File: config.mk
export PLATFORM = ihp-sg13g2
export DESIGN_NAME = rr_arbiter_4
export DESIGN_NICKNAME = d
export VERILOG_FILES = /design/src/rtl/rr_arbiter_4.sv
export SDC_FILE = /design/constraint.sdc
export NUM_CORES = 1
export LEC_CHECK = 0
export ABC_AREA = 1
export BUFFER_PORTS_ARGS = -buffer_cell sg13g2_buf_2
export CAP_MARGIN = 10
export CORE_AREA = 24 24 87 90
export DETAILED_ROUTE_END_ITERATION = 12
export DIE_AREA = 0 0 111 114
export GPL_ROUTABILITY_DRIVEN = 0
export GPL_TIMING_DRIVEN = 0
export PLACE_DENSITY = 0.86
export SLEW_MARGIN = 20
export SYNTH_ARGS = -nofsm -noshare
export SYNTH_HDL_FRONTEND = slang
export SYNTH_SLANG_ARGS = --single-unit
export TNS_END_PERCENT = 1
File: constraint.sdc
create_clock -name clk -period 3.15 [get_ports clk]
set_clock_uncertainty 0.1 [all_clocks]
set_input_delay 0.1575 -clock clk [delete_from_list [all_inputs] [get_ports clk]]
set_output_delay 0.1575 -clock clk [all_outputs]
set_load 0.02 [all_outputs]
File: src/rtl/rr_arbiter_4.sv
// Four-requester round-robin arbiter with registered one-hot grant,
// binary owner index and an optional hold timeout. The owner keeps the
// resource until it strobes done, drops its request, or hits MAX_HOLD
// consecutive cycles (MAX_HOLD = 0 disables the limit). A single idle
// cycle always separates two owners.
//
// Handshake: a requester holds req[i] high until it sees grant[i]; it keeps
// req[i] high for as long as it wants the resource and either pulses done
// or drops req[i] to release. No preemption: while an owner exists all
// other req bits are ignored.
module rr_arbiter_4 #(
    parameter int unsigned MAX_HOLD = 16
) (
    input  logic       clk,
    input  logic       rst,
    input  logic [3:0] req,
    input  logic       done,
    output logic [3:0] grant,
    output logic [1:0] grant_id,
    output logic       grant_valid,
    output logic       timeout
);

    localparam logic [0:0] ST_IDLE  = 1'b0;
    localparam logic [0:0] ST_GRANT = 1'b1;

    localparam logic [7:0] HOLD_LIMIT = 8'(MAX_HOLD);
    localparam logic       HOLD_EN    = (MAX_HOLD != 0);

    logic [0:0] state_q, state_d;
    logic [1:0] ptr_q, ptr_d;
    logic [7:0] hold_q, hold_d;
    logic [3:0] grant_q, grant_d;
    logic [1:0] grant_id_q, grant_id_d;
    logic       grant_valid_q, grant_valid_d;
    logic       timeout_q, timeout_d;

    logic       pick_found;
    logic [1:0] pick_idx;
    logic       release_norm;
    logic       expired;

    // Scan requests starting at the priority pointer, wrapping mod 4.
    always_comb begin
        logic [1:0] idx;
        pick_found = 1'b0;
        pick_idx   = ptr_q;
        idx        = ptr_q;
        for (int k = 0; k < 4; k++) begin
            idx = ptr_q + 2'(k);
            if (!pick_found && req[idx]) begin
                pick_found = 1'b1;
                pick_idx   = idx;
            end
        end
    end

    // Next-state logic for the IDLE/GRANT controller and its registered outputs.
    always_comb begin
        state_d       = state_q;
        ptr_d         = ptr_q;
        hold_d        = hold_q;
        grant_d       = grant_q;
        grant_id_d    = grant_id_q;
        grant_valid_d = grant_valid_q;
        timeout_d     = 1'b0;
        release_norm  = done || !req[grant_id_q];
        expired       = HOLD_EN && (hold_q == HOLD_LIMIT);

        case (state_q)
            ST_IDLE: begin
                if (pick_found) begin
                    grant_d       = 4'b0001 << pick_idx;
                    grant_id_d    = pick_idx;
                    grant_valid_d = 1'b1;
                    hold_d        = 8'd1;
                    ptr_d         = pick_idx + 2'd1;
                    state_d       = ST_GRANT;
                end
            end
            ST_GRANT: begin
                if (release_norm || expired) begin
                    // grant_id intentionally keeps the last owner.
                    grant_d       = 4'b0000;
                    grant_valid_d = 1'b0;
                    hold_d        = 8'd0;
                    state_d       = ST_IDLE;
                    // A coinciding done/withdrawal counts as a normal release.
                    timeout_d     = expired && !release_norm;
                end else if (hold_q != 8'hFF) begin
                    hold_d = hold_q + 8'd1;
                end
            end
            default: begin
                state_d = ST_IDLE;
            end
        endcase
    end

    // State and output registers with synchronous reset.
    always_ff @(posedge clk) begin
        if (rst) begin
            state_q       <= ST_IDLE;
            ptr_q         <= 2'd0;
            hold_q        <= 8'd0;
            grant_q       <= 4'b0000;
            grant_id_q    <= 2'd0;
            grant_valid_q <= 1'b0;
            timeout_q     <= 1'b0;
        end else begin
            state_q       <= state_d;
            ptr_q         <= ptr_d;
            hold_q        <= hold_d;
            grant_q       <= grant_d;
            grant_id_q    <= grant_id_d;
            grant_valid_q <= grant_valid_d;
            timeout_q     <= timeout_d;
        end
    end

    assign grant       = grant_q;
    assign grant_id    = grant_id_q;
    assign grant_valid = grant_valid_q;
    assign timeout     = timeout_q;

endmodule

Yosys cells after proc, flatten, opt, wreduce, memory -nomap -nowiden
Cells that the tools add are included.
{"block": "totals", "register_bits": 19, "out_inout_bits": 8, "elab_cells": 70}
{"block": "classes", "add_sub_neg": 5, "n_lt_le_gt_ge": 5, "eq_ne": 5, "n_shift": 1, "muxes": 30, "bitwise": 2, "reduce_logical": 15}
{"cell": "2-to-1 mux 8 bit", "n": 3}
{"cell": "case mux 8 bit (2 select lines)", "n": 1}
{"cell": "less-than comparator 2 x 3 -> 1 bit (second input constant)", "n": 5}
{"cell": "2-to-1 mux 1 bit", "n": 13}
{"cell": "binary-select mux 1 bit (select 2 bit)", "n": 5}
{"cell": "adder 8 x 1 -> 8 bit (second input constant)", "n": 1}
{"cell": "equality test 8 x 5 -> 1 bit (second input constant)", "n": 1}
{"cell": "2-to-1 mux 4 bit", "n": 2}
{"cell": "inequality test 8 bit (second input constant)", "n": 1}
{"cell": "case mux 4 bit (2 select lines)", "n": 1}
{"cell": "2-to-1 mux 2 bit", "n": 3}
{"cell": "AND reduction 2 bit", "n": 3}
{"cell": "zero test 1 bit", "n": 5}
{"cell": "adder 2 x 1 -> 2 bit (second input constant)", "n": 2}
{"cell": "adder 2 bit (second input constant)", "n": 2}
{"cell": "logical AND 1 bit", "n": 4}
{"cell": "case mux 1 bit (2 select lines)", "n": 2}
{"cell": "<< shifter 1 x 2 -> 4 bit (first input constant)", "n": 1}
{"cell": "inequality test 3 x 1 -> 1 bit (second input constant)", "n": 1}
{"cell": "OR reduction 3 bit", "n": 1}
{"cell": "logical OR 1 bit", "n": 2}
{"cell": "inequality test 2 x 1 -> 1 bit (second input constant)", "n": 1}
{"cell": "inequality test 2 bit (second input constant)", "n": 1}
{"cell": "NOT 1 bit", "n": 2}

Depth between registers and ports, before layout
Gate-level depths: netlist of run 1.
{"block": "logic_depth", "ltp_word": 15, "mapped_depth": 15}

Worst setup path before layout of run 1
No wires, ideal clock.
{"block": "synth_path", "path_kind": "register -> register", "startpoint": "register ptr_q[0]", "endpoint": "register hold_q[0]", "setup_ns": 0.123, "arrival_ns": 1.163, "required_time_ns": 2.927, "slack_ns": 1.763, "path_stages_with_launch": 12, "n_path_buf": 1, "period_less_slack_ns": 1.387, "path_cell_list": "dfrbpq_1 buf_8 xnor2_1 o21ai_1 inv_1 nand3_1 nand2_2 inv_4 a21oi_2 nand2_2 o21ai_1 a21oi_1"}
{"block": "synth_between", "elab_chain_cells": 14, "elab_cells_between_ends": 23, "classes_between": "3 x add/sub; 1 x eq/ne; 12 x mux; 7 x reduce/logical"}
{"item": "from (decl)", "line_no": "31", "text": "logic [1:0] ptr_q, ptr_d;"}
{"item": "from (signal assigned)", "line_no": "112", "text": "ptr_q <= ptr_d;"}
{"item": "parallel branches: the longest is 11 deep, another holds adder 2 x 1 -> 2 bit"}
{"item": "2-to-1 mux 1 bit *", "line_no": "51", "text": "if (!pick_found && req[idx]) begin"}
{"item": "inequality test 2 bit (no line) *"}
{"item": "AND reduction 2 bit (no line) *"}
{"item": "to (signal assigned)", "line_no": "113", "text": "hold_q <= hold_d;"}
{"item": "to (decl)", "line_no": "32", "text": "logic [7:0] hold_q, hold_d;"}
Every way passes the cells marked *. The select of a mux whose other input is x is not followed.
A chain may end at the register's enable or synchronous reset.

Worst setup path after layout of run 1
{"block": "layout_path", "startpoint": "register ptr_q[0]", "endpoint": "register hold_q[7]"}
The elaborated chain is that of the path after synthesis.

==> impl_metrics.yaml, run 1 <==
status:
  status: "finished clean"
route:
  drt_iter0_drc: 62
  drtPass1Iterations: 4
  wl_metal4_um: 117
  ant_nets: 0
  wl_per_cell_um: 18.0
  routed_wl_um: 3850
  num_vias: 1163
  wl_metal2_um: 2170
  vias_per_cell: 5.43
  drcViolationCount: 0
  wl_metal3_um: 1550
flow_run:
  cap_viol_max_count: 0
pwr:
  ir_worst_vdd_v: 0.00277
  total_power_mw: 0.898
  power_leakage_nw: 89.1
  power.density_nw_per_um2: 352
critical_path:
  crit_required_ns: 3.11
  end_kind: "register"
  cp_max_fo: 8
  path_class: "reg -> reg"
  crit_arrival_ns: 1.69
  start_kind: "register"
timing:
  tightest_slew_ns: 0.218
  min_period_ns: 1.73
  hold_viol: 0
  slew_headroom: 0.913
  period_share: 0.549
  fmax_mhz: 578
  rsz0062_at_grt: "no"
  slew_violations: 0
  tns_ns: 0
  setup_viol_count_final: 0
  drv_fanout: 0
hold_path:
  hold_path.class: "in -> reg"
global_route:
  antenna_found_initial: 0
  grt_max_degree: 9
  grt_use_total: 0.0462
  grt_pass1_wl_um: 6540
  grt-ovfl-total: 0
  grt_pass1_vias: 1173
final_layout:
  fin_nets: 222
  drive_gt1_frac: 0.154
  antenna_cells: 0
  design_area_um2: 2550
  layout.cells.non_filler: 214
  area_growth_pct: 14.5
  nFillCells: 194
yosys:
  synth_seq_cells: 19
  yosysSeqAreaShare: 0.417
  syn_inst: 174
  yosysTopAreaCellShare: 0.417
  yosys.area.top_type: "dfrbpq_1"
  syn_area_per_cell_um2: 12.8
  yosysWarnings: 1
  synth_cell_types: 25
  netlist_area_um2: 2230
  synth.area.top_cells: "dfrbpq_1, nand2_1, a21oi_1"
floorplanning:
  tapCellCount: 0
  start_util: 0.586
  rows: 16
  dieArea_um2: 12700
  core_um2: 3800
  pin_count: 15
  die_height_um: 114
  die_w_um: 111
placed_design:
  placed_area_um2: 2500
  dp_cells: 208
  io_buffers: 14
  dp_hpwl_um: 3160
clocking:
  cts_resized: 0
  postCtsHoldBufs: 0
  clock_latency_ns: 0.19
  clkSlewWorstSetupHoldPaths_ns: 0.06
  cts_root_buf: "buf_2"
  cts_buffers: 5
  cts_buffer_depth: 2
  ctsHtreeMaxLevel: 2
  postCtsSetupRepairBufs: 0
  cts_sinks: 19
  cts_tree: "done"
==> layer usage <==
layer	vias to the layer above	track usage	share of wire
Metal5	-	0	0.0023
Metal4	2	0.000386	0.030
Metal3	20	0.0654	0.40
Metal2	507	0.128	0.56
Metal1	634	-	-
==> Yosys cell counts <==
cell and number:
buf_8 2, nand2_2 6, a22oi_1 2, xor2_1 1
buf_1 1, nand4_1 2, xnor2_1 2, nor2_1 17
dfrbpq_1 19, o21ai_1 9, tiehi 1, nor4_1 2
nor2b_1 4, inv_1 17, nor2b_2 2, nand2b_1 2
and2_1 1, a21oi_1 14, a21oi_2 1, nor2_2 1
nand2_1 51, inv_4 1, inv_2 1, nand3_1 12
nor3_1 3
==> final cells by class <==
type                            count  area (µm²)  area share
Inverter                           19         111      0.0434
Multi-Input combinational cell    132        1130       0.441
Tie cell                           19         138      0.0540
Sequential cell                    19         931       0.365
Timing Repair Buffer               16         142      0.0554
Clock buffer                        5        45.4      0.0178
Buffer                              3        54.4      0.0213
Clock inverter                      1        5.44     0.00213
==> where the power goes <==
group	switching, mW	internal, mW
Clock	0.0509	0.0325
Combinational	0.255	0.142
Sequential	0.0262	0.392
Total	0.332	0.566
==> registers in the layout, indices dropped and copies added, names as in the netlist <==
| signal | flops |
|---|---|
| grant | 4 |
| timeout | 1 |
| hold_q | 8 |
| ptr_q | 2 |
| grant_valid | 1 |
| state_q | 1 |
| grant_id | 2 |
==> logic make-up (layout without fill, tap and decap cells) <==
group | count (synthesis) | count (layout) | synth area share
buffers and inverters | 22 | 44 | 0.0740
AND/OR/NAND/NOR | 103 | 103 | 0.376
other | 1 | 19 | 0.00325
XOR/XNOR | 3 | 3 | 0.0195
AO/OA/AOI/OAI | 26 | 26 | 0.110
flip-flops | 19 | 19 | 0.417
==> worst max-delay path, cell delays in order (launching register included) <==
cell      delay, ns
dfrbpq_1       0.23
buf_8          0.10
buf_1          0.16
xor2_1         0.12
nand2_1        0.06
nand2_2        0.07
nor2_2         0.08
nand3_1        0.11
nand2_2        0.11
inv_4          0.05
a21oi_2        0.15
nand2_2        0.11
nand2b_1       0.06
a21oi_1        0.08
==> layout by cell type, fill, tap and decap left out <==
master and count:
a21oi_1 14, a21oi_2 1, a22oi_1 2, and2_1 1, buf_1 3, buf_2 19
buf_8 2, dfrbpq_1 19, inv_1 18, inv_2 1, inv_4 1, nand2_1 51
nand2_2 6, nand2b_1 2, nand3_1 12, nand4_1 2, nor2_1 17, nor2_2 1
nor2b_1 4, nor2b_2 2, nor3_1 3, nor4_1 2, o21ai_1 9, tiehi 19
xnor2_1 2, xor2_1 1
==> stage by stage <==
stage,utilization,hold slack (ns),setup slack (ns)
floorplan,-,0.118,1.76
global placement,0.654,0.192,1.59
detailed placement,0.658,0.194,1.46
CTS,0.671,0.0115,1.43
global route,0.671,0.00793,1.21
finish,0.671,0.0158,1.42
==> final timing paths <==
path                                from         to  slack, ns  cells past startpoint
worst max-delay path            ptr_q[0]  hold_q[7]       1.42                     13
worst max register to register  ptr_q[0]  hold_q[7]       1.42                     13
worst min-delay path                 rst    timeout       0.02                      2
worst min register to register  grant[0]   grant[0]       0.21                      2
Power figures use the tool's default switching activity.
==> run 2, diff against run 1 <==
--- a/config.mk
+++ b/config.mk
@@ -8,12 +8,12 @@
 export ABC_AREA = 1
 export BUFFER_PORTS_ARGS = -buffer_cell sg13g2_buf_2
 export CAP_MARGIN = 10
-export CORE_AREA = 24 24 87 90
+export CORE_MARGIN = 24
+export CORE_UTILIZATION = 58
 export DETAILED_ROUTE_END_ITERATION = 12
-export DIE_AREA = 0 0 111 114
 export GPL_ROUTABILITY_DRIVEN = 0
 export GPL_TIMING_DRIVEN = 0
-export PLACE_DENSITY = 0.86
+export PLACE_DENSITY = 0.88
 export SLEW_MARGIN = 20
 export SYNTH_ARGS = -nofsm -noshare
 export SYNTH_HDL_FRONTEND = slang
==> constraint.sdc (replaced) <==
create_clock -name clk -period 1.7 [get_ports clk]
set_clock_uncertainty 0.1 [all_clocks]
set_input_delay 0.085 -clock clk [delete_from_list [all_inputs] [get_ports clk]]
set_output_delay 0.085 -clock clk [all_outputs]
set_load 0.02 [all_outputs]
==> run 2 against run 1 <==
Effect of this change: core utilization is 11 points higher; sequential share of layout area is 2.6 points lower; final cell count is 7.5% higher; flip-flop and latch count stayed put; global-route usage is 0.53 points higher; sequential power is 85% higher; via count is 10% higher; largest power group is now combinational cells.
==> impl_metrics.yaml, run 2 (synthesized netlist as in run 1, its figures left out) <==
final_layout:
  fin_nets: 238
  area_growth_pct: 23.4
  final_common_cell: "nand2_1"
  layout_common_cells: "nand2_1, buf_2, tiehi"
  multiInputGateArea_um2: 1170
  nFillCells: 170
  drive_gt1_frac: 0.217
  antenna_cells: 0
  seqCellArea_um2: 933
  largest_reg_flops: 8
  regMostFlops: "hold_q"
critical_path:
  end_kind: "register"
  cp_max_fo: 8
  ff2ff_path_depth: 13
  crit_arrival_ns: 1.61
  crit_required_ns: 1.67
  path_class: "reg -> reg"
  start_kind: "register"
clocking:
  ctsHtreeMaxLevel: 2
  cts_buffer_depth: 2
  cts_tree: "done"
  cts_sinks: 19
  cts_root_buf: "buf_2"
  clkSlewWorstSetupHoldPaths_ns: 0.07
  cts_buffers: 5
  clock_latency_ns: 0.20
placed_design:
  io_buffers: 14
  dp_hpwl_um: 3230
  pre_cts_ws_ns: -0.106
route:
  wl_metal4_um: 377
  ant_nets: 0
  vias_per_cell: 5.57
  wl_metal3_um: 1730
  num_vias: 1281
  wl_metal2_um: 2440
  routed_wl_um: 4550
  wl_per_cell_um: 19.8
  drtPass1Iterations: 4
  drcViolationCount: 0
  drt_iter0_drc: 131
flow_run:
  cap_viol_max_count: 0
global_route:
  grt_use_total: 0.0514
  grt_pass1_wl_um: 6950
  grt-ovfl-total: 0
  antenna_found_initial: 0
  grt_max_degree: 9
  grt_pass1_vias: 1192
pwr:
  total_power_mw: 1.88
  ir_worst_vdd_v: 0.00918
  power_leakage_nw: 61.1
  power.density_nw_per_um2: 683
floorplanning:
  pin_count: 15
  core_um2: 3510
  start_util: 0.635
  die_w_um: 110
  die_height_um: 110
  dieArea_um2: 12100
  tapCellCount: 0
  rows: 15
timing:
  slew_violations: 0
  period_share: 0.965
  slew_headroom: 0.918
  hold_slack_ns: 0.0669
  tns_ns: 0
  fmax_mhz: 610
  hold_viol: 0
  min_period_ns: 1.64
  drv_fanout: 0
  setup_ws_ns: 0.0599
  setup_viol_count_final: 0
  tightest_slew_ns: 0.205
hold_path:
  hold_path.class: "in -> reg"
  hold_path_depth: 5
status:
  status: "finished clean"
==> run 2: changes by cell type in the layout (fill, tap and decap cells not counted), moves of 2 or more <==
cell and delta:
nor2_2 +2, buf_2 +3, nor3_1 -2, nor2_1 -2
nand2_2 +7, nand2_1 -7, nor3_2 +2, buf_1 +11
==> run 2: worst paths after layout <==
check	from	to	slack, ns
setup / recovery	ptr_q[0]	hold_q[6]	0.06
hold / removal	done	timeout	0.07
setup reg to reg	ptr_q[0]	hold_q[6]	0.06
hold reg to reg	hold_q[4]	hold_q[4]	0.21
==> run 2: worst max-delay path, stage by stage (launching register included) <==
cell	delay, ns
dfrbpq_2	0.21
buf_8	0.08
buf_8	0.08
xnor2_1	0.16
nand2_2	0.07
nand2_2	0.07
nor2_2	0.09
nand3_1	0.12
nand2_2	0.10
nand2_2	0.07
nor2b_2	0.11
buf_1	0.10
a21oi_1	0.05
nor3_2	0.10
==> run 2: what timing repair did <==
action                                  4_1_cts  5_1_grt
setup buffers                                 6        9
hold buffers                                  1        0
gates resized for setup                       1       16
hold endpoints to repair                      1        0
pin swaps                                     1       10
endpoints found under the setup margin       13       14
==> run 2: layout make-up <==
type | instances | area share
multi-input cells | 132 | 0.427
flip-flops and latches | 19 | 0.339
repair buffers | 32 | 0.105
tie cells | 19 | 0.0501
inverters | 19 | 0.0409
plain buffers | 3 | 0.0198
clock buffers | 5 | 0.0165
clock inverters | 1 | 0.00198
==> run 2: power by group <==
group	switching [mW]	internal [mW]
Clock	0.0989	0.0604
Combinational	0.575	0.370
Sequential	0.0464	0.727
==> run 2: metrics by stage <==
stage,cells,cell area (µm²),utilization
floorplan,192,2360,-
finish,230,2750,0.783
CTS,221,2620,0.745
detailed placement,208,2500,0.713
global placement,206,2490,0.709
global route,230,2750,0.783
==> run 2: layer usage <==
layer / GRT usage / vias to the layer above / share of wire
Metal3: 0.0742 / 63 / 0.38
Metal5: 0 / - / 0
Metal2: 0.137 / 552 / 0.54
Metal1: - / 666 / -
Metal4: 0.00232 / 0 / 0.083
==> run 3, diff against run 2 <==
--- a/config.mk
+++ b/config.mk
@@ -10,6 +10,7 @@
 export CAP_MARGIN = 10
 export CORE_MARGIN = 24
 export CORE_UTILIZATION = 58
+export CTS_BUF_LIST = sg13g2_buf_8 sg13g2_buf_16
 export DETAILED_ROUTE_END_ITERATION = 12
 export GPL_ROUTABILITY_DRIVEN = 0
 export GPL_TIMING_DRIVEN = 0
==> run 3 against run 2 <==
Effect of this change: global-route usage barely moved; sequential share of layout area fell by 1.0 points; clock power rose by 110%; fmax fell by 1.6%; routed wire length rose by 2.4%; sequential power rose by 2%; core utilization rose by 2.4 points; die area did not move; flip-flop and latch count did not move; worst setup slack got worse by 0.026 ns; critical path type unchanged; largest power group unchanged; highest routed layer unchanged.
==> impl_metrics.yaml, run 3 (synthesized netlist as in run 1, its figures left out) <==
status:
  status: "finished clean"
global_route:
  grt_pass1_vias: 1189
  grt_pass1_wl_um: 6880
  grt_max_degree: 9
  grt-ovfl-total: 0
  grt_use_total: 0.0511
  antenna_found_initial: 0
hold_path:
  hp-start: "done"
  hold_path.class: "in -> reg"
  holdPathEnd: "timeout"
  hold_path_depth: 5
final_layout:
  layout_common_cells: "nand2_1, tiehi, inv_1, dfrbpq_1"
  fin_util: 0.808
  drive_gt1_frac: 0.216
  nFillCells: 140
  largest_reg_flops: 8
  area_growth_pct: 27.2
  regMostFlops: "hold_q"
  final_common_cell: "nand2_1"
  fin_nets: 235
  antenna_cells: 0
clocking:
  ctsHtreeMaxLevel: 2
  cts_tree: "done"
  cts_sinks: 19
  cts_buffer_depth: 2
  cts_buffers: 5
  clock_latency_ns: 0.14
  cts_root_buf: "buf_8"
  clkSlewWorstSetupHoldPaths_ns: 0.03
route:
  routed_wl_um: 4660
  drtPass1Iterations: 4
  wl_per_cell_um: 20.5
  vias_per_cell: 5.81
  drcViolationCount: 0
  num_vias: 1319
  ant_nets: 0
  drt_iter0_drc: 84
floorplanning:
  core_um2: 3510
  tapCellCount: 0
  dieArea_um2: 12100
  die_w_um: 110
  pin_count: 15
  rows: 15
  start_util: 0.635
  die_height_um: 110
timing:
  hold_viol: 0
  fmax_mhz: 600
  slew_headroom: 0.917
  setup_viol_count_final: 0
  tns_ns: 0
  slew_violations: 0
  tightest_slew_ns: 0.208
  rsz0062_at_grt: "yes"
  period_share: 0.980
  min_period_ns: 1.67
  drv_fanout: 0
critical_path:
  path_class: "reg -> reg"
  end_kind: "register"
  r2r-end: "ptr_q[1]"
  ff2ff_setup_slack_ns: 0.03
  cp_max_fo: 8
  crit_required_ns: 1.62
  rr_startpoint: "ptr_q[0]"
  start_kind: "register"
  crit_arrival_ns: 1.59
  ff2ff_path_depth: 14
placed_design:
  dp_hpwl_um: 3230
  io_buffers: 14
pwr:
  power.density_nw_per_um2: 756
  power_leakage_nw: 64.2
  ir_worst_vdd_v: 0.0119
flow_run:
  cap_viol_max_count: 0
## run 3: timing repair
| action | CTS | global route |
|---|---|---|
| hold endpoints to repair | 1 | 0 |
| gates cloned | 0 | 0 |
| setup endpoints to repair | 13 | 15 |
| setup buffers | 2 | 10 |
| pin swaps | 1 | 11 |
| hold buffers | 1 | 0 |
| gates resized for setup | 1 | 17 |
## run 3: worst max path at each step
stage / from / to / slack, ns / cells past startpoint
floorplan: ptr_q[0] / hold_q[0] / 0.31 / 11
global placement: ptr_q[0] / hold_q[0] / 0.17 / 11
detailed placement: ptr_q[0] / hold_q[0] / -0.11 / 13
CTS: ptr_q[0] / ptr_q[1] / 0.006 / 12
global route: ptr_q[0] / ptr_q[1] / -0.06 / 14
finish: ptr_q[0] / ptr_q[1] / 0.03 / 14
## run 3: layout make-up
| type | count | area [µm²] | area share |
|---|---|---|---|
| clock buffer | 5 | 118 | 0.0416 |
| multi-input combinational | 132 | 1180 | 0.415 |
| inverter | 19 | 111 | 0.0390 |
| clock inverter | 1 | 5.44 | 0.00192 |
| timing repair buffer | 29 | 299 | 0.106 |
| buffer | 3 | 54.4 | 0.0192 |
| tie | 19 | 138 | 0.0486 |
| sequential | 19 | 933 | 0.329 |
## run 3: metrics by stage
step / worst slack, ns / hold slack, ns / instances / area (µm²) / power, mW
final: 0.0335 / 0.127 / 227 / 2840 / 2.14
after global routing: -0.0630 / 0.129 / 227 / 2840 / 2.27
after CTS: 0.00588 / 0.120 / 217 / 2670 / 1.91
after detailed placement: -0.106 / 0.134 / 208 / 2500 / 1.52
after global placement: 0.173 / 0.132 / 206 / 2490 / 1.47
after floorplan: 0.313 / 0.0459 / 192 / 2360 / 1.34
## run 3: critical path, cell delays in order (launching register included)
cell and delay (ns):
dfrbpq_2 0.20, buf_8 0.09, buf_16 0.07, xnor2_1 0.16
nand2_2 0.07, nand2_2 0.07, nor2_2 0.10, nand3_1 0.18
nand3_1 0.11, nand2_2 0.08, nor2_2 0.09, nand2_2 0.08
nand2_1 0.05, nor2b_1 0.03, nor2b_1 0.05
## run 3: report_power, final
part	total, mW	switching (mW)	internal, mW
logic	1.02	0.613	0.406
registers	0.786	0.0527	0.733
clock network	0.338	0.120	0.218
total	2.14	0.786	1.36
## run 3: layer usage
| layer | global-route usage | part of all wire | wire length, µm |
|---|---|---|---|
| Metal5 | 0 | 0 | 0 |
| Metal4 | 0.00387 | 0.078 | 363 |
| Metal3 | 0.0742 | 0.38 | 1780 |
| Metal2 | 0.134 | 0.54 | 2520 |
